This run uses the IHP SG13G2 PDK with a modified .lib file. The gates' delay, capacitance and power values were changed, so the results differ from those of the original IHP SG13G2. The other PDK files (.lef, .gds, wire RC) are unchanged.

<file path="src/rtl/rr_arbiter16_pkg.sv">
// Shared definitions for the 16-way round-robin arbiter: arbiter state
// encoding, requester count, index width and the default watchdog limit.
package rr_arbiter16_pkg;

  localparam int N_REQ       = 16;
  localparam int IDX_W       = 4;
  localparam int DEF_TIMEOUT = 255;

  typedef enum logic {
    S_IDLE = 1'b0,
    S_BUSY = 1'b1
  } arb_state_t;

endpackage

</file>
<file path="src/rtl/rr_arbiter16_dec.sv">
// 4-to-16 one-hot decoder shared across the codebase.
module rr_arbiter16_dec
  import rr_arbiter16_pkg::*;
(
  input  logic [IDX_W-1:0] i_idx,
  output logic [N_REQ-1:0] o_onehot
);

  // One output bit per index value.
  always_comb begin
    o_onehot        = '0;
    o_onehot[i_idx] = 1'b1;
  end

endmodule

</file>
<file path="src/rtl/rr_arbiter16.sv">
// Round-robin arbiter sharing one resource among 16 requesters.
// Optional watchdog enabled by defining RR_WATCHDOG_EN.
//
// state  | meaning
// S_IDLE | no owner; arbitrate whenever any request is present
// S_BUSY | owner holds the grant until done (or watchdog expiry)
module rr_arbiter16
   import rr_arbiter16_pkg::*;
#(
   parameter int TIMEOUT = DEF_TIMEOUT
)
(
   input  logic             clk,
   input  logic             reset,
   input  logic [N_REQ-1:0] req,
   input  logic             done,
   output logic             grant_valid,
   output logic             grant_start,
   output logic [IDX_W-1:0] grant_idx,
`ifdef RR_WATCHDOG_EN
   output logic             timeout_err,
`endif
   output logic [N_REQ-1:0] grant_onehot
);

   arb_state_t       r_state;
   logic             r_grant_valid;
   logic             r_grant_start;
   logic [IDX_W-1:0] r_grant_idx;
   logic [IDX_W-1:0] r_last_idx;

   logic             w_any_req;
   logic [IDX_W-1:0] w_winner;
   logic             w_release;
   logic [N_REQ-1:0] w_dec_onehot;

   assign w_any_req = |req;

`ifdef RR_WATCHDOG_EN
   localparam int CNT_W = ($clog2(TIMEOUT + 1) < 8) ? 8 : $clog2(TIMEOUT + 1);

   logic [CNT_W-1:0] r_wd_cnt;
   logic             r_timeout_err;
   logic             w_timeout;

   assign w_timeout = (r_state == S_BUSY) && !done &&
                      (r_wd_cnt == CNT_W'(TIMEOUT - 1));
   assign w_release = done | w_timeout;
   assign timeout_err = r_timeout_err;
`else
   assign w_release = done;
`endif

   always_comb begin
      logic             v_found;
      logic [IDX_W-1:0] v_idx;
      v_found  = 1'b0;
      w_winner = r_last_idx;
      for (int k = 1; k <= N_REQ; k++) begin
         v_idx = r_last_idx + k[IDX_W-1:0];
         if (!v_found && req[v_idx]) begin
            v_found  = 1'b1;
            w_winner = v_idx;
         end
      end
   end

   always_ff @(posedge clk or posedge reset) begin
      if (reset) begin
         r_state       <= S_IDLE;
         r_grant_valid <= 1'b0;
         r_grant_start <= 1'b0;
         r_grant_idx   <= '0;
         r_last_idx    <= IDX_W'(N_REQ - 1);
`ifdef RR_WATCHDOG_EN
         r_wd_cnt      <= '0;
         r_timeout_err <= 1'b0;
`endif
      end else begin
         r_grant_start <= 1'b0;
         case (r_state)
            S_IDLE: begin
               if (w_any_req) begin
                  r_grant_idx   <= w_winner;
                  r_last_idx    <= w_winner;
                  r_grant_valid <= 1'b1;
                  r_grant_start <= 1'b1;
                  r_state       <= S_BUSY;
`ifdef RR_WATCHDOG_EN
                  r_wd_cnt      <= '0;
`endif
               end
            end
            S_BUSY: begin
               if (w_release) begin
                  if (w_any_req) begin
                     r_grant_idx   <= w_winner;
                     r_last_idx    <= w_winner;
                     r_grant_start <= 1'b1;
                  end else begin
                     r_grant_valid <= 1'b0;
                     r_state       <= S_IDLE;
                  end
`ifdef RR_WATCHDOG_EN
                  r_wd_cnt <= '0;
                  if (w_timeout) r_timeout_err <= 1'b1;
               end else begin
                  r_wd_cnt <= r_wd_cnt + CNT_W'(1);
`endif
               end
            end
            default: r_state <= S_IDLE;
         endcase
      end
   end

   rr_arbiter16_dec u_dec (
      .i_idx    (r_grant_idx),
      .o_onehot (w_dec_onehot)
   );

   assign grant_valid  = r_grant_valid;
   assign grant_start  = r_grant_start;
   assign grant_idx    = r_grant_idx;
   assign grant_onehot = w_dec_onehot & {N_REQ{r_grant_valid}};

endmodule

</file>
<file path="config.mk">
export PLATFORM = ihp-sg13g2
export DESIGN_NAME = rr_arbiter16
export DESIGN_NICKNAME = d
export VERILOG_FILES = /design/src/rtl/rr_arbiter16_pkg.sv /design/src/rtl/rr_arbiter16_dec.sv /design/src/rtl/rr_arbiter16.sv
export SDC_FILE = /design/constraint.sdc
export NUM_CORES = 1
export LEC_CHECK = 0
export ABC_AREA = 1
export BUFFER_PORTS_ARGS = -buffer_cell sg13g2_buf_2
export CORE_AREA = 18 18 99 102
export DETAILED_ROUTE_END_ITERATION = 12
export DIE_AREA = 0 0 117 120
export LIB_FILES = /design/modified/sg13g2_stdcell_typ_1p20V_25C.lib
export PLACE_DENSITY = 0.91
export SLEW_MARGIN = 40
export SYNTH_ARGS = -nofsm -noshare
export SYNTH_HDL_FRONTEND = slang
export SYNTH_SLANG_ARGS = --single-unit
</file>
<file path="constraint.sdc">
create_clock -name clk -period 3.8 [get_ports clk]
set_input_delay 0.76 -clock clk [delete_from_list [all_inputs] [get_ports clk]]
set_output_delay 0.76 -clock clk [all_outputs]
set_load 0.01 [all_outputs]
</file>
<file path="ihp-sg13g2_excerpts/config.mk">
# Excerpt of ihp-sg13g2/config.mk
# A value set with ?= is a default, which the design's own settings replace.
export DONT_USE_CELLS += \
sg13g2_lgcp_1 \
sg13g2_sighold \
sg13g2_slgcp_1 \
sg13g2_dfrbp_2
export IO_PLACER_V ?= Metal2
export IO_PLACER_H ?= Metal3
export CORE_MARGIN ?= 17.5
export PLACE_DENSITY ?= 0.65
export MIN_ROUTING_LAYER    ?= Metal2
export MAX_ROUTING_LAYER    ?= Metal5
</file>
<file path="ihp-sg13g2_excerpts/tech.lef">
# Excerpt of ihp-sg13g2/lef/sg13g2_tech.lef
LAYER Metal2
  TYPE ROUTING ;
  DIRECTION VERTICAL ;
  PITCH 0.48 ;
  WIDTH 0.20 ;
END Metal2
LAYER Metal3
  TYPE ROUTING ;
  DIRECTION HORIZONTAL ;
  PITCH 0.42 ;
  WIDTH 0.20 ;
END Metal3
LAYER Metal4
  TYPE ROUTING ;
  DIRECTION VERTICAL ;
  PITCH 0.48 ;
  WIDTH 0.20 ;
END Metal4
LAYER Metal5
  TYPE ROUTING ;
  DIRECTION HORIZONTAL ;
  PITCH 0.42 ;
  WIDTH 0.20 ;
END Metal5
# Excerpt of ihp-sg13g2/lef/sg13g2_stdcell.lef
SITE CoreSite
  CLASS CORE ;
  SIZE 0.48 BY 3.78 ;
END CoreSite
</file>
<file path="ihp-sg13g2_excerpts/setRC.tcl">
# Excerpt of ihp-sg13g2/setRC.tcl
# kohm/um and pF/um, for estimates until the routed wires are extracted.
set_layer_rc -layer Metal2 -resistance 2.53519E-03 -capacitance 1.69121E-04
set_layer_rc -layer Metal3 -resistance 1.54329E-03 -capacitance 1.82832E-04
set_layer_rc -layer Metal4 -resistance 6.31424E-04 -capacitance 1.66454E-04
set_layer_rc -layer Metal5 -resistance 6.84051E-04 -capacitance 8.57431E-05
set_wire_rc -signal -resistance 2.07259E-03 -capacitance 1.73072E-04
set_wire_rc -clock -resistance 2.48603E-03 -capacitance 1.44812E-04
</file>
<file path="ihp-sg13g2_excerpts/modified/cells.lib">
/* modified .lib: these are not the original PDK's values */
/* An excerpt, not the whole library; the values are the modified ones that the flow read. It holds,
   for a selection of cell families, the type with the most total area after synthesis of the first
   run. It also covers part of the worst setup path after layout of the first run. Some of that
   path's arcs have their delay table, with only the index points near the path's slews and loads.
   Further tables are examples, with their first few index points only. Other cells, attributes and
   tables are omitted. */
/* /design/modified/sg13g2_stdcell_typ_1p20V_25C.lib (modified) */
library (sg13g2_stdcell_typ_1p20V_25C) {
  delay_model : table_lookup;
  capacitive_load_unit (1,pf);
  leakage_power_unit : "1pW";
  time_unit : "1ns";
  voltage_unit : "1V";
  nom_voltage : 1.2;
  power_lut_template (POWER_7x7ds1) {
    variable_1 : input_transition_time;
    variable_2 : total_output_net_capacitance;
  }
  lu_table_template (TIMING_DELAY_7x7ds1) {
    variable_1 : input_net_transition;
    variable_2 : total_output_net_capacitance;
  }
  power_lut_template (passive_POWER_7x1ds1) {
    variable_1 : input_transition_time;
  }
  cell (sg13g2_a21oi_1) {
    area : 9.072;
    cell_leakage_power : 141.951;
    pin (Y) {
      direction : "output";
      function : "!((A1*A2)+B1)";
      max_capacitance : 0.3;
      internal_power () {
        related_pin : "B1";
        rise_power (POWER_7x7ds1) {
          index_1 ("0.0186, 0.0966, 0.174");
          index_2 ("0.001, 0.0234, 0.039");
          values ( \
            "0.00280007, 0.00335874, 0.00330721", \
            "0.00272585, 0.00304801, 0.00310798", \
            "0.00291813, 0.00295243, 0.00302673" \
          );
        }
      }
    }
    pin (A1) {
      direction : "input";
      capacitance : 0.00337559;
    }
    pin (A2) {
      direction : "input";
      capacitance : 0.00341543;
    }
    pin (B1) {
      direction : "input";
      capacitance : 0.00322368;
    }
  }
  cell (sg13g2_a21oi_2) {
    area : 14.5152;
    pin (Y) {
      direction : "output";
      function : "!((A1*A2)+B1)";
      max_capacitance : 0.6;
      timing () {
        related_pin : "A1";
        timing_sense : negative_unate;
        timing_type : combinational;
        cell_fall (TIMING_DELAY_7x7ds1) {
          index_1 ("0.0186, 0.0966");
          index_2 ("0.001, 0.0468");
          values ( \
            "0.019491, 0.0721597", \
            "0.0344109, 0.0948564" \
          );
        }
      }
    }
    pin (A1) {
      direction : "input";
      capacitance : 0.0065106;
    }
    pin (A2) {
      direction : "input";
      capacitance : 0.00680991;
    }
    pin (B1) {
      direction : "input";
      capacitance : 0.00631692;
    }
  }
  cell (sg13g2_and3_1) {
    area : 12.7008;
    cell_leakage_power : 173.061;
    pin (X) {
      direction : "output";
      function : "(A*B*C)";
      max_capacitance : 0.3;
      timing () {
        related_pin : "A";
        timing_sense : positive_unate;
        timing_type : combinational;
        cell_rise (TIMING_DELAY_7x7ds1) {
          index_1 ("0.0186, 0.0966, 0.174");
          index_2 ("0.001, 0.0234, 0.039");
          values ( \
            "0.0827084, 0.152267, 0.192713", \
            "0.111964, 0.181993, 0.222703", \
            "0.133261, 0.204702, 0.245433" \
          );
        }
      }
    }
    pin (A) {
      direction : "input";
      capacitance : 0.00273858;
    }
    pin (B) {
      direction : "input";
      capacitance : 0.00271556;
    }
    pin (C) {
      direction : "input";
      capacitance : 0.00272428;
    }
  }
  cell (sg13g2_buf_2) {
    area : 9.072;
    pin (X) {
      direction : "output";
      function : "A";
      max_capacitance : 0.6;
      timing () {
        related_pin : "A";
        timing_sense : positive_unate;
        timing_type : combinational;
        cell_fall (TIMING_DELAY_7x7ds1) {
          index_1 ("0.0186, 0.0966");
          index_2 ("0.001, 0.0468, 0.078");
          values ( \
            "0.0457858, 0.091926, 0.11828", \
            "0.0729965, 0.120112, 0.146529" \
          );
        }
      }
    }
    pin (A) {
      direction : "input";
      capacitance : 0.00254068;
    }
  }
  cell (sg13g2_buf_4) {
    area : 14.5152;
    cell_leakage_power : 499.284;
    pin (X) {
      direction : "output";
      function : "A";
      max_capacitance : 1.2;
    }
    pin (A) {
      direction : "input";
      capacitance : 0.00359109;
    }
  }
  cell (sg13g2_dfrbpq_1) {
    area : 48.9888;
    cell_leakage_power : 872.982;
    pin (Q) {
      direction : "output";
      function : "IQ";
      max_capacitance : 0.3;
      timing () {
        related_pin : "CLK";
        timing_sense : non_unate;
        timing_type : rising_edge;
        cell_rise (TIMING_DELAY_7x7ds1) {
          index_1 ("0.0186, 0.0966, 0.174");
          index_2 ("0.001, 0.0234, 0.039");
          values ( \
            "0.0828454, 0.117425, 0.140382", \
            "0.102758, 0.137642, 0.160661", \
            "0.116363, 0.151182, 0.174196" \
          );
        }
      }
    }
    pin (CLK) {
      direction : "input";
      capacitance : 0.00274198;
      internal_power () {
        rise_power (passive_POWER_7x1ds1) {
          index_1 ("0.0186, 0.0966, 0.174");
          values ( \
            "0.0127038, 0.0122596, 0.0122899" \
          );
        }
      }
    }
    pin (D) {
      direction : "input";
      capacitance : 0.00140542;
    }
    pin (RESET_B) {
      direction : "input";
      capacitance : 0.00503579;
    }
    ff (IQ,IQN) {
      clear : "RESET_B'";
      clocked_on : "CLK";
      next_state : "D";
    }
  }
  cell (sg13g2_inv_1) {
    area : 5.4432;
    cell_leakage_power : 101.435;
    pin (Y) {
      direction : "output";
      function : "!(A)";
      max_capacitance : 0.3;
    }
    pin (A) {
      direction : "input";
      capacitance : 0.0026954;
    }
  }
  cell (sg13g2_inv_4) {
    area : 10.8864;
    pin (Y) {
      direction : "output";
      function : "!(A)";
      max_capacitance : 1.2;
      timing () {
        related_pin : "A";
        timing_sense : negative_unate;
        timing_type : combinational;
        cell_rise (TIMING_DELAY_7x7ds1) {
          index_1 ("0.0186, 0.0966, 0.174");
          index_2 ("0.001, 0.0936");
          values ( \
            "0.0121983, 0.061619", \
            "0.0226782, 0.0925815", \
            "0.0277188, 0.117048" \
          );
        }
      }
    }
    pin (A) {
      direction : "input";
      capacitance : 0.0105478;
    }
  }
  cell (sg13g2_mux2_1) {
    area : 18.144;
    cell_leakage_power : 359.655;
    pin (X) {
      direction : "output";
      function : "(!S*A0)+(S*A1)";
      max_capacitance : 0.3;
      timing () {
        related_pin : "A0";
        timing_sense : positive_unate;
        timing_type : combinational;
        cell_rise (TIMING_DELAY_7x7ds1) {
          index_1 ("0.0186, 0.0966");
          index_2 ("0.001, 0.0234, 0.039");
          values ( \
            "0.0544337, 0.103091, 0.133675", \
            "0.0789026, 0.127789, 0.15844" \
          );
        }
      }
    }
    pin (A0) {
      direction : "input";
      capacitance : 0.00308641;
    }
    pin (A1) {
      direction : "input";
      capacitance : 0.00320192;
    }
    pin (S) {
      direction : "input";
      capacitance : 0.00560584;
    }
  }
  cell (sg13g2_nand2_1) {
    area : 7.2576;
    cell_leakage_power : 155.179;
    pin (Y) {
      direction : "output";
      function : "!(A*B)";
      max_capacitance : 0.3;
      internal_power () {
        related_pin : "B";
        rise_power (POWER_7x7ds1) {
          index_1 ("0.0186, 0.0966, 0.174");
          index_2 ("0.001, 0.0234");
          values ( \
            "0.00174552, 0.00187754", \
            "0.00160901, 0.00175573", \
            "0.00171311, 0.00170054" \
          );
        }
      }
    }
    pin (A) {
      direction : "input";
      capacitance : 0.00305909;
    }
    pin (B) {
      direction : "input";
      capacitance : 0.00315681;
    }
  }
  cell (sg13g2_nand4_1) {
    area : 10.8864;
    pin (Y) {
      direction : "output";
      function : "!(A*B*C*D)";
      max_capacitance : 0.3;
      timing () {
        related_pin : "A";
        timing_sense : negative_unate;
        timing_type : combinational;
        cell_fall (TIMING_DELAY_7x7ds1) {
          index_1 ("0.0186, 0.0966");
          index_2 ("0.001, 0.0234");
          values ( \
            "0.036571, 0.151174", \
            "0.0533016, 0.172481" \
          );
        }
      }
    }
    pin (A) {
      direction : "input";
      capacitance : 0.00304329;
    }
    pin (B) {
      direction : "input";
      capacitance : 0.00319096;
    }
    pin (C) {
      direction : "input";
      capacitance : 0.00321081;
    }
    pin (D) {
      direction : "input";
      capacitance : 0.0031793;
    }
  }
  cell (sg13g2_nor2_1) {
    area : 7.2576;
    cell_leakage_power : 166.676;
    pin (Y) {
      direction : "output";
      function : "!(A+B)";
      max_capacitance : 0.3;
    }
    pin (A) {
      direction : "input";
      capacitance : 0.00395288;
    }
    pin (B) {
      direction : "input";
      capacitance : 0.00379478;
    }
  }
  cell (sg13g2_nor2_2) {
    area : 10.8864;
    pin (Y) {
      direction : "output";
      function : "!(A+B)";
      max_capacitance : 0.3;
      timing () {
        related_pin : "B";
        timing_sense : negative_unate;
        timing_type : combinational;
        cell_rise (TIMING_DELAY_7x7ds1) {
          index_1 ("0.0186, 0.0966");
          index_2 ("0.001, 0.0234");
          values ( \
            "0.0288866, 0.092365", \
            "0.047974, 0.123915" \
          );
        }
      }
    }
    pin (A) {
      direction : "input";
      capacitance : 0.00754432;
    }
    pin (B) {
      direction : "input";
      capacitance : 0.00728562;
    }
  }
  cell (sg13g2_o21ai_1) {
    area : 9.072;
    cell_leakage_power : 201.358;
    pin (Y) {
      direction : "output";
      function : "!((A1+A2)*B1)";
      max_capacitance : 0.3;
      timing () {
        related_pin : "A1";
        timing_sense : negative_unate;
        timing_type : combinational;
        cell_rise (TIMING_DELAY_7x7ds1) {
          index_1 ("0.0186, 0.0966, 0.174");
          index_2 ("0.001, 0.0234, 0.039");
          values ( \
            "0.0441154, 0.147594, 0.218449", \
            "0.0629299, 0.168981, 0.240024", \
            "0.0751634, 0.187285, 0.258587" \
          );
        }
      }
    }
    pin (A1) {
      direction : "input";
      capacitance : 0.00418072;
    }
    pin (A2) {
      direction : "input";
      capacitance : 0.00414234;
    }
    pin (B1) {
      direction : "input";
      capacitance : 0.00397994;
    }
  }
  cell (sg13g2_xnor2_1) {
    area : 14.5152;
    cell_leakage_power : 457.702;
    pin (Y) {
      direction : "output";
      function : "!(A^B)";
      max_capacitance : 0.3;
      timing () {
        related_pin : "A";
        timing_sense : non_unate;
        timing_type : combinational;
        cell_rise (TIMING_DELAY_7x7ds1) {
          index_1 ("0.0186, 0.0966, 0.174");
          index_2 ("0.001, 0.0234");
          values ( \
            "0.0320937, 0.109985", \
            "0.0483433, 0.128964", \
            "0.0584378, 0.145357" \
          );
        }
      }
    }
    pin (A) {
      direction : "input";
      capacitance : 0.00624019;
    }
    pin (B) {
      direction : "input";
      capacitance : 0.00564802;
    }
  }
}
</file>
(results with the modified .lib)
---- Use of the excerpt's cells after synthesis of the first run ----
instances and area
  library cell                   number  area of all instances (um^2)
  nand2_1                        164     1190.2
  dfrbpq_1                       11      538.9
  a21oi_1                        42      381.0
  nor2_1                         29      210.5
  inv_1                          38      206.8
  nand4_1                        14      152.4
  a21oi_2                        8       116.1
  buf_4                          7       101.6
  xnor2_1                        5       72.6
  inv_4                          5       54.4
  o21ai_1                        5       45.4
  and3_1                         3       38.1
  mux2_1                         1       18.1
  nor2_2                         1       10.9
  buf_2                          1       9.1
  types not in the excerpt (16)  88      917.9
  total                          422     4064.1

---- Cell delays on the worst setup path of the routed design of the first run ----
Loads are pin plus wire capacitance. Wire resistance can move a delay away from a plain table lookup.
start of the path
  kind .................................... input to register
  arrival at the input port ............... 0.7600 ns
arcs
  library cell      timing arc  edge in and out  wire delay to the input (ns)  input transition (ns)  fanout  load (pF)  cell delay (ns)
  buf_2             A->X        fall->fall       0.0000                        0.0001                 3       0.0139     0.0522
  nand2_1           B->Y        fall->rise       0.0001                        0.0246                 2       0.0103     0.0355
  nand3_1           B->Y        rise->fall       0.0001                        0.0391                 1       0.0048     0.0533
  nand2_1           B->Y        fall->rise       0.0000                        0.0443                 1       0.0069     0.0341
  inv_1             A->Y        rise->fall       0.0001                        0.0283                 2       0.0097     0.0320
  nand2_1           A->Y        fall->rise       0.0001                        0.0268                 2       0.0114     0.0356
  nand2_2           B->Y        rise->fall       0.0001                        0.0561                 2       0.0112     0.0439
  a21oi_2           A1->Y       fall->rise       0.0001                        0.0304                 7       0.0372     0.0832
  nand2_2           B->Y        rise->fall       0.0005                        0.0965                 1       0.0111     0.0526
  inv_4             A->Y        fall->rise       0.0001                        0.0340                 4       0.0188     0.0245
  nand4_1           A->Y        rise->fall       0.0002                        0.0207                 1       0.0084     0.0750
  inv_2             A->Y        fall->rise       0.0002                        0.0808                 6       0.0239     0.0542
  [... 2 more ...]  -           -                -                             -                      -       -          -
  nand2_2           A->Y        rise->fall       0.0004                        0.0471                 1       0.0121     0.0394
  inv_4             A->Y        fall->rise       0.0002                        0.0339                 5       0.0230     0.0268
  nand2_2           A->Y        rise->fall       0.0002                        0.0236                 2       0.0116     0.0337
  nor2_2            B->Y        fall->rise       0.0001                        0.0354                 3       0.0169     0.0799
  nand2_2           A->Y        rise->fall       0.0002                        0.0808                 1       0.0119     0.0462
  inv_4             A->Y        fall->rise       0.0001                        0.0356                 6       0.0230     0.0271
  nand3_1           A->Y        rise->fall       0.0002                        0.0238                 5       0.0262     0.1273
  nand2b_2          B->Y        fall->rise       0.0002                        0.1481                 1       0.0076     0.0384
  a21oi_2           A1->Y       rise->fall       0.0001                        0.0305                 2       0.0108     0.0333
  nand2b_1          A_N->Y      fall->fall       0.0001                        0.0275                 2       0.0094     0.0655
  nand2_1           B->Y        fall->rise       0.0001                        0.0495                 1       0.0088     0.0393
  nand2_2           A->Y        rise->fall       0.0001                        0.0335                 1       0.0017     0.0213
at the end point
  data arrival time ....................... 2.0406 ns
  data required time ...................... 3.8686 ns
  setup slack ............................. 1.8281 ns

(results with the modified .lib)
==> results.sh, run 1 <==
export IMPL_status="finished clean"
export IMPL_syn_nets=441
export IMPL_die_h_um=120
export IMPL_die_area_mm2=0.0140
export IMPL_yosysSeqAreaShare_pct=13.3
export IMPL_crit_arrival_ns=2.04
export IMPL_crit_top_cell="nand2_2"
export IMPL_drive_gt1_share_pct=15.7
export IMPL_rsz0062_at_grt="no"
export IMPL_cts_buffers=3
export IMPL_hold_buffers=0
export IMPL_rows=21
export IMPL_io_pins=41
export IMPL_num_tap_cells=0
export IMPL_min_period_ns=1.97
export IMPL_cts_setup_buffers=0
export IMPL_clockBufferDepth=2
export IMPL_grt_pass1_wl_um=14900
export IMPL_critical_path_class="in -> reg"
export IMPL_hpwl_um=7730
export IMPL_n_fill_cell=388
export IMPL_die_width_um=117
export IMPL_post_cts_resized=0
export IMPL_coreArea_mm2=0.00640
export IMPL_grt_pass1_vias=2575
export IMPL_finalHoldViolCount=0
export IMPL_n_antenna_cell=0
export IMPL_tightest_slew_ns=0.284
export IMPL_synth_warning_count=1
export IMPL_netlist_area_mm2=0.00406
export IMPL_setup_slack_ns=1.83
export IMPL_tns_ns=0
export IMPL_syn_inst=422
export IMPL_synth_area_per_cell_um2=9.63
export IMPL_metal4_length_um=653
export IMPL_h_tree_depth=1
export IMPL_grt_max_degree=9
export IMPL_fin_crit_sh_pct=51.9
export IMPL_skew_ns=0.00203
export IMPL_start_util_pct=63.5
export IMPL_pre_cts_slack_ns=1.72
export IMPL_crit_path_start_kind="input port"
export IMPL_cts_tree="built"
export IMPL_worstPathMaxFanout=7
export IMPL_synth_area_leaders="nand2_1 (29%), dfrbpq_1 (13%), a21oi_1 (9.4%)"
export IMPL_synth_largest_area_cell="nand2_1"
export IMPL_grt_use_total_pct=8.89
export IMPL_synth_top_cell_area_share_pct=29.3
export IMPL_insertion_delay_ns=0.13
export IMPL_routed_via_density=6.15
export IMPL_numClockSinks=11
export IMPL_antenna_found_initial=0
export IMPL_areaGrowthSynthToFinish_pct=6.92
export IMPL_wl_per_cell_um=19.6
export IMPL_path_clk_slew_ns=0.03
export IMPL_timing_max_transition_violations_final=0
export IMPL_cap_violations=0
export IMPL_gp_congestion=0.511
export IMPL_fin_cells=465
export IMPL_critPathMaxStageDelay_ns=0.13
export IMPL_finalWirelength_um=9120
export IMPL_vias=2861
export IMPL_drv_fanout=0
export IMPL_cts_root_buffer="buf_4"
export IMPL_port_buffers=40
export IMPL_required_ns=3.87
export IMPL_metal3_length_um=3700
export IMPL_grt_overflow=0
export IMPL_endpoint_kind="register"
export IMPL_cp_slowest_cell="nand3_1"
export IMPL_ys_ff_latch=11
export IMPL_metal2Wirelength_um=4740
export IMPL_dp_cells=461
export IMPL_setup_viol=0
export IMPL_ys_types=31
export IMPL_max_freq_ghz=0.507
export IMPL_first_pass_iters=5
export IMPL_min_path_type="reg -> reg"
export IMPL_drc=0
export IMPL_fin_nets=485
export IMPL_drt_iter0_drc=255
export IMPL_drtAntennaViolNets=0
export IMPL_slew_limit_headroom_pct=88.7
==> stage by stage <==
stage	util, %	area [um2]	hold slack, ns
after floorplan	-	4060	0.161
after global placement	67.1	4300	0.171
after detailed placement	67.1	4300	0.173
after CTS	67.9	4350	0.178
after global routing	67.9	4350	0.184
final	67.9	4350	0.177
==> layout make-up <==
class                           count  area, um2  share of cell area, %
Multi-Input combinational cell    349       3000                   69.1
Clock buffer                        3       43.5                   1.00
Sequential cell                    11        539                   12.4
Timing Repair Buffer               51        443                   10.2
Inverter                           50        312                   7.18
Clock inverter                      1       5.44                  0.125
==> critical path: cells and delay by family <==
family          cells  cell delay (ns)
compound gates      2             0.11
buf+inv             7             0.26
simple gates       17             0.89
==> worst paths after layout <==
| check | slack (ns) | startpoint | end | cells past startpoint |
|---|---|---|---|---|
| setup reg to reg | 1.99 | r_last_idx[1] | grant_idx[1] | 26 |
| hold / removal | 0.18 | grant_idx[3] | grant_idx[3] | 2 |
| setup / recovery | 1.83 | req[14] | grant_idx[1] | 26 |
| hold reg to reg | 0.18 | grant_idx[3] | grant_idx[3] | 2 |
| max in group asynchronous | 2.82 | reset | r_last_idx[1] | 3 |
| min in group asynchronous | 0.79 | reset | grant_idx[2] | 2 |
==> logic make-up after synthesis <==
| logic type | after synthesis | share of synthesized area [%] |
|---|---|---|
| DFF | 11 | 13.3 |
| AOI/OAI and AO/OA | 63 | 15.7 |
| xor gates and xnor gates | 7 | 2.50 |
| and+or+nand+nor | 278 | 55.3 |
| muxes | 1 | 0.446 |
| buffers and inverters | 62 | 12.9 |
==> cell usage in the layout, fill, tap and decap left out, types with 2 or more instances in the layout <==
cell      count
and3_1        3
nand3_1      38
inv_4         5
buf_2        40
nand3b_1      3
inv_1        39
nor3_1        3
xnor2_1       5
nand2_2       8
buf_1        11
nand2b_1      9
dfrbpq_1     11
buf_4         3
nand4_1      14
a21o_1        4
a21oi_1      42
inv_2         7
xor2_1        2
nor2_1       29
o21ai_1       5
a22oi_1       4
nor4_1        3
a21oi_2       8
nand2_1     164
==> metal layers <==
metal | track usage [%] | part of all wire, %
Metal2 | 25.4 | 52
Metal3 | 12.1 | 41
Metal4 | 0.174 | 7.2
Metal5 | 0 | 0.24
==> Yosys cell counts <==
master / count
xnor2_1: 5
buf_2: 1
a21oi_2: 8
inv_2: 7
buf_4: 7
nand4_1: 14
inv_1: 38
buf_16: 1
nand2b_2: 1
inv_4: 5
nor4_1: 3
dfrbpq_1: 11
nor2_2: 1
nand2_2: 8
nand3b_1: 3
a22oi_1: 4
nand2_1: 164
buf_8: 2
nor2_1: 29
and2_1: 1
mux2_1: 1
and3_1: 3
o21ai_1: 5
nor3_1: 3
a21oi_1: 42
a21o_1: 4
buf_1: 1
xor2_1: 2
nor2b_1: 1
nand3_1: 38
nand2b_1: 9
==> sequential cells by signal (all words and copies together) (netlist names) <==
signal       flops
grant_idx        4
r_last_idx       4
grant_start      1
grant_valid      1
r_state          1
Power of run 1 is not shown: default switching activity piles up to over one toggle a cycle in this logic, so the estimate is an artifact.
==> run 2, diff against run 1 <==
--- a/config.mk
+++ b/config.mk
@@ -7,11 +7,11 @@
 export LEC_CHECK = 0
 export ABC_AREA = 1
 export BUFFER_PORTS_ARGS = -buffer_cell sg13g2_buf_2
-export CORE_AREA = 18 18 99 102
+export CORE_AREA = 18 18 102 105
 export DETAILED_ROUTE_END_ITERATION = 12
-export DIE_AREA = 0 0 117 120
+export DIE_AREA = 0 0 120 123
 export LIB_FILES = /design/modified/sg13g2_stdcell_typ_1p20V_25C.lib
-export PLACE_DENSITY = 0.91
+export PLACE_DENSITY = 0.86
 export SLEW_MARGIN = 40
 export SYNTH_ARGS = -nofsm -noshare
 export SYNTH_HDL_FRONTEND = slang
==> constraint.sdc (replaced) <==
create_clock -name clk -period 1.86 [get_ports clk]
set_input_delay 0.372 -clock clk [delete_from_list [all_inputs] [get_ports clk]]
set_output_delay 0.372 -clock clk [all_outputs]
set_load 0.01 [all_outputs]
(results with the modified .lib)
==> run 2 against run 1 <==
- register-to-register slack worse by 1.8 ns
- worst hold slack better by 0.0023 ns
- sequential cell count unchanged
==> results.sh, run 2 (same netlist as run 1, synthesis figures left out) <==
export IMPL_cts_buffers=3
export IMPL_timing_max_transition_violations_final=0
export IMPL_crit_end="grant_idx[1]"
export IMPL_antenna_found_initial=0
export IMPL_drv_fanout=0
export IMPL_hold_buffers=0
export IMPL_worstReg2RegEnd="grant_idx[1]"
export IMPL_final_cell_area_mm2=0.00435
export IMPL_rsz0062_at_grt="no"
export IMPL_crit_path_start_kind="register"
export IMPL_reg2reg_from="r_last_idx[1]"
export IMPL_cap_violations=0
export IMPL_grt_pass1_vias=2518
export IMPL_numClockSinks=11
export IMPL_worstPathMaxFanout=7
export IMPL_coreArea_mm2=0.00695
export IMPL_post_cts_resized=0
export IMPL_setup_viol=0
export IMPL_clockBufferDepth=2
export IMPL_drt_iter0_drc=181
export IMPL_critical_path_class="reg -> reg"
export IMPL_drtAntennaViolNets=0
export IMPL_cp_slowest_cell="buf_1"
export IMPL_hpwl_um=7730
export IMPL_areaGrowthSynthToFinish_pct=6.92
export IMPL_routed_via_density=6.09
export IMPL_n_antenna_cell=0
export IMPL_min_period_ns=1.66
export IMPL_grt_overflow=0
export IMPL_grt_use_total_pct=8.27
export IMPL_layout_common_cells="nand2_1 (164), a21oi_1 (42), buf_2 (40), inv_1 (39), nand3_1 (38)"
export IMPL_port_buffers=40
export IMPL_finalWirelength_um=9030
export IMPL_num_tap_cells=0
export IMPL_cts_root_buffer="buf_4"
export IMPL_required_ns=1.92
export IMPL_r2r_cells=25
export IMPL_drive_gt1_share_pct=15.7
export IMPL_fin_nets=485
export IMPL_max_freq_ghz=0.601
export IMPL_die_area_mm2=0.0148
export IMPL_critPathMaxStageDelay_ns=0.16
export IMPL_slew_limit_headroom_pct=92.3
export IMPL_drc=0
export IMPL_final_common_cell="nand2_1"
export IMPL_crit_top_cell="nand2_2"
export IMPL_fin_cells=465
export IMPL_start_util_pct=58.5
export IMPL_postPlaceCellArea_mm2=0.00430
export IMPL_die_h_um=123
export IMPL_grt_pass1_wl_um=14700
export IMPL_min_path_type="reg -> reg"
export IMPL_insertion_delay_ns=0.12
export IMPL_finalHoldViolCount=0
export IMPL_h_tree_depth=1
export IMPL_wl_per_cell_um=19.4
export IMPL_fin_crit_sh_pct=89.4
export IMPL_status="finished clean"
export IMPL_tightest_slew_ns=0.194
export IMPL_rows=22
export IMPL_io_pins=41
export IMPL_vias=2833
export IMPL_grt_max_degree=9
export IMPL_cts_tree="built"
export IMPL_tns_ns=0
export IMPL_die_width_um=120
export IMPL_first_pass_iters=4
export IMPL_gp_congestion=0.518
export IMPL_crit_arrival_ns=1.73
export IMPL_skew_ns=0.000588
export IMPL_startpoint="r_last_idx[1]"
export IMPL_hold_path_cell_count=2
export IMPL_endpoint_kind="register"
export IMPL_cts_setup_buffers=0
export IMPL_dp_cells=461
export IMPL_regToRegSetupSlack_ns=0.20
export IMPL_path_clk_slew_ns=0.03
==> run 2: cell counts in the layout (fill, tap and decap cells not counted) <==
No cell type changed its count.
==> run 2: per-layer routing <==
| layer | vias up | track usage (%) | wire length (um) |
|---|---|---|---|
| Metal4 | 0 | 0.372 | 589 |
| Metal1 | 1459 | - | - |
| Metal2 | 1261 | 22.5 | 4970 |
| Metal3 | 113 | 11.4 | 3470 |
| Metal5 | - | 0 | 0 |
==> run 2: worst max-delay path, delay by kind of cell (launching register included) <==
family                 cells  cell delay [ns]
AO/OA/AOI/OAI              3             0.20
buffers and inverters      7             0.41
flip-flops                 1             0.15
AND/OR/NAND/NOR           15             0.84
==> run 2: worst min path at each step <==
stage	start	endpoint	slack [ns]
2_1_floorplan	r_state	r_state	0.16
3_3_place_gp	r_state	r_state	0.17
3_5_place_dp	r_state	r_state	0.17
4_1_cts	r_state	r_state	0.18
5_1_grt	grant_idx[3]	grant_idx[3]	0.19
6_report	r_state	r_state	0.18
==> run 2: final cells by class <==
| cell class | count | area [um2] |
|---|---|---|
| Fill cell | 423 | 2600 |
| Sequential cell | 11 | 539 |
| Clock buffer | 3 | 43.5 |
| Clock inverter | 1 | 5.44 |
| Timing Repair Buffer | 51 | 443 |
| Multi-Input combinational cell | 349 | 3000 |
| Inverter | 50 | 312 |
==> run 2: per-stage QoR <==
step | hold WS [ns] | worst slack [ns] | utilization, %
global route | 0.191 | 0.0597 | 62.6
CTS | 0.179 | 0.233 | 62.6
finish | 0.179 | 0.197 | 62.6
floorplan | 0.161 | 0.406 | -
detailed placement | 0.175 | 0.191 | 61.9
global placement | 0.168 | 0.267 | 61.9
Power of run 2 is left out for the same reason.
==> run 3, diff against run 2 <==
--- a/config.mk
+++ b/config.mk
@@ -11,7 +11,8 @@
 export DETAILED_ROUTE_END_ITERATION = 12
 export DIE_AREA = 0 0 120 123
 export LIB_FILES = /design/modified/sg13g2_stdcell_typ_1p20V_25C.lib
-export PLACE_DENSITY = 0.86
+export PLACE_DENSITY = 0.84
+export RECOVER_POWER = 50
 export SLEW_MARGIN = 40
 export SYNTH_ARGS = -nofsm -noshare
 export SYNTH_HDL_FRONTEND = slang
(results with the modified .lib)
==> run 3 against run 2 <==
- worst setup slack lost 0.019 ns
- sequential share of layout area hardly changed
- sequential cell count stayed put
- register-to-register slack worse by 0.02 ns
==> results.sh, run 3 (same netlist as run 1, synthesis figures left out) <==
export IMPL_min_period_ns=1.68
export IMPL_use_metal4_pct=0.124
export IMPL_cp_slowest_cell="dfrbpq_1"
export IMPL_fin_util_pct=62.5
export IMPL_critPathMaxStageDelay_ns=0.14
export IMPL_post_cts_resized=0
export IMPL_wl_per_cell_um=19.8
export IMPL_cp_top_family="simple AND/OR/NAND/NOR gates"
export IMPL_grt_busiest_layer="Metal2"
export IMPL_fin_nets=487
export IMPL_drtAntennaViolNets=0
export IMPL_hold_buffers=0
export IMPL_first_pass_iters=5
export IMPL_die_area_mm2=0.0148
export IMPL_num_tap_cells=0
export IMPL_path_clk_slew_ns=0.03
export IMPL_endpoint_kind="register"
export IMPL_startpoint="r_last_idx[1]"
export IMPL_tightest_slew_ns=0.294
export IMPL_grt_use_total_pct=8.65
export IMPL_drt_iter0_drc=197
export IMPL_port_buffers=40
export IMPL_rsz0062_at_grt="no"
export IMPL_die_width_um=120
export IMPL_tns_ns=0
export IMPL_regToRegSetupSlack_ns=0.18
export IMPL_rows=22
export IMPL_status="finished clean"
export IMPL_numClockSinks=11
export IMPL_crit_top_cell="nand2_2"
export IMPL_critical_path_class="reg -> reg"
export IMPL_grt_pass1_vias=2606
export IMPL_timing_max_transition_violations_final=0
export IMPL_gp_congestion=0.525
export IMPL_finalWirelength_um=9250
export IMPL_r2r_cells=25
export IMPL_layout_common_cells="nand2_1 (164), a21oi_1 (42), inv_1 (39), nand3_1 (38), buf_2 (30)"
export IMPL_drc=0
export IMPL_setup_viol=0
export IMPL_die_h_um=123
export IMPL_fin_crit_sh_pct=90.5
export IMPL_worstReg2RegEnd="grant_idx[1]"
export IMPL_insertion_delay_ns=0.12
export IMPL_hpwl_um=7910
export IMPL_drv_fanout=0
export IMPL_cts_setup_buffers=0
export IMPL_start_util_pct=58.5
export IMPL_grtUsagemetal2_pct=23.5
export IMPL_reg2reg_from="r_last_idx[1]"
export IMPL_clockBufferDepth=2
export IMPL_hold_path_cell_count=2
export IMPL_globalRoutemetal3Util_pct=12.2
export IMPL_cp_num_buf_inv=8
export IMPL_grt_pass1_wl_um=15300
export IMPL_vias=2857
export IMPL_cts_tree="built"
export IMPL_crit_path_start_kind="register"
export IMPL_min_path_type="reg -> reg"
export IMPL_drive_gt1_share_pct=13.5
export IMPL_cts_buffers=3
export IMPL_worstPathMaxFanout=8
export IMPL_max_freq_ghz=0.594
export IMPL_grt_overflow=0
export IMPL_finalHoldViolCount=0
export IMPL_skew_ns=0.000753
export IMPL_areaGrowthSynthToFinish_pct=6.83
export IMPL_final_common_cell="nand2_1"
export IMPL_io_pins=41
export IMPL_cap_violations=0
export IMPL_coreArea_mm2=0.00695
export IMPL_grt_max_degree=9
export IMPL_required_ns=1.92
export IMPL_crit_end="grant_idx[1]"
export IMPL_n_antenna_cell=0
export IMPL_path_depth=25
export IMPL_slew_limit_headroom_pct=88.3
export IMPL_crit_arrival_ns=1.75
export IMPL_routed_via_density=6.12
export IMPL_antenna_found_initial=0
export IMPL_cts_root_buffer="buf_4"
export IMPL_h_tree_depth=1
## run 3: cell count changes in the layout (fill, tap and decap cells not counted)
cell   delta
buf_2    -10
buf_1    +12
## run 3: per-stage QoR
step | std cells | setup WS (ns) | hold WS (ns) | area, um2
after global routing | 467 | 0.0102 | 0.196 | 4340
after global placement | 463 | 0.263 | 0.168 | 4310
after floorplan | 422 | 0.406 | 0.161 | 4060
after CTS | 467 | 0.220 | 0.177 | 4360
final | 467 | 0.177 | 0.177 | 4340
after detailed placement | 463 | 0.192 | 0.172 | 4310
## run 3: per-layer routing
metal   wire length (um)  part of all wire [%]
Metal2              5050                    55
Metal5                26                  0.28
Metal4               592                   6.4
Metal3              3580                    39
## run 3: worst min path at each step
stage | startpoint | endpoint
after floorplan | r_state | r_state
after global placement | r_state | r_state
after detailed placement | r_state | r_state
after CTS | r_state | r_state
after global routing | grant_idx[1] | grant_idx[1]
final | grant_idx[3] | grant_idx[3]
## run 3: worst register-to-register path, stage by stage (launching register included)
cell and delay, ns:
dfrbpq_1 0.14, buf_1 0.12, inv_2 0.08, buf_1 0.11
nand3_1 0.09, nand3_1 0.06, a21oi_2 0.04, a21oi_2 0.09
nand2_2 0.05, inv_4 0.02, nand4_1 0.07, inv_2 0.05
nand4_1 0.07, inv_2 0.05, nand2_2 0.04, inv_4 0.03
nand2_2 0.03, nor2_2 0.08, nand2_2 0.05, inv_4 0.03
nand3_1 0.13, nand2b_2 0.04, a21oi_2 0.03, nand2b_1 0.06
nand2_1 0.04, nand2_2 0.02
## run 3: layout make-up
type	instances	area (um2)
repair buffers	53	439
fillers	434	2600
clock inverters	1	5.44
clock buffers	3	43.5
multi-input cells	349	3000
inverters	50	312
flip-flops and latches	11	539
Power of run 3 is left out for the same reason.
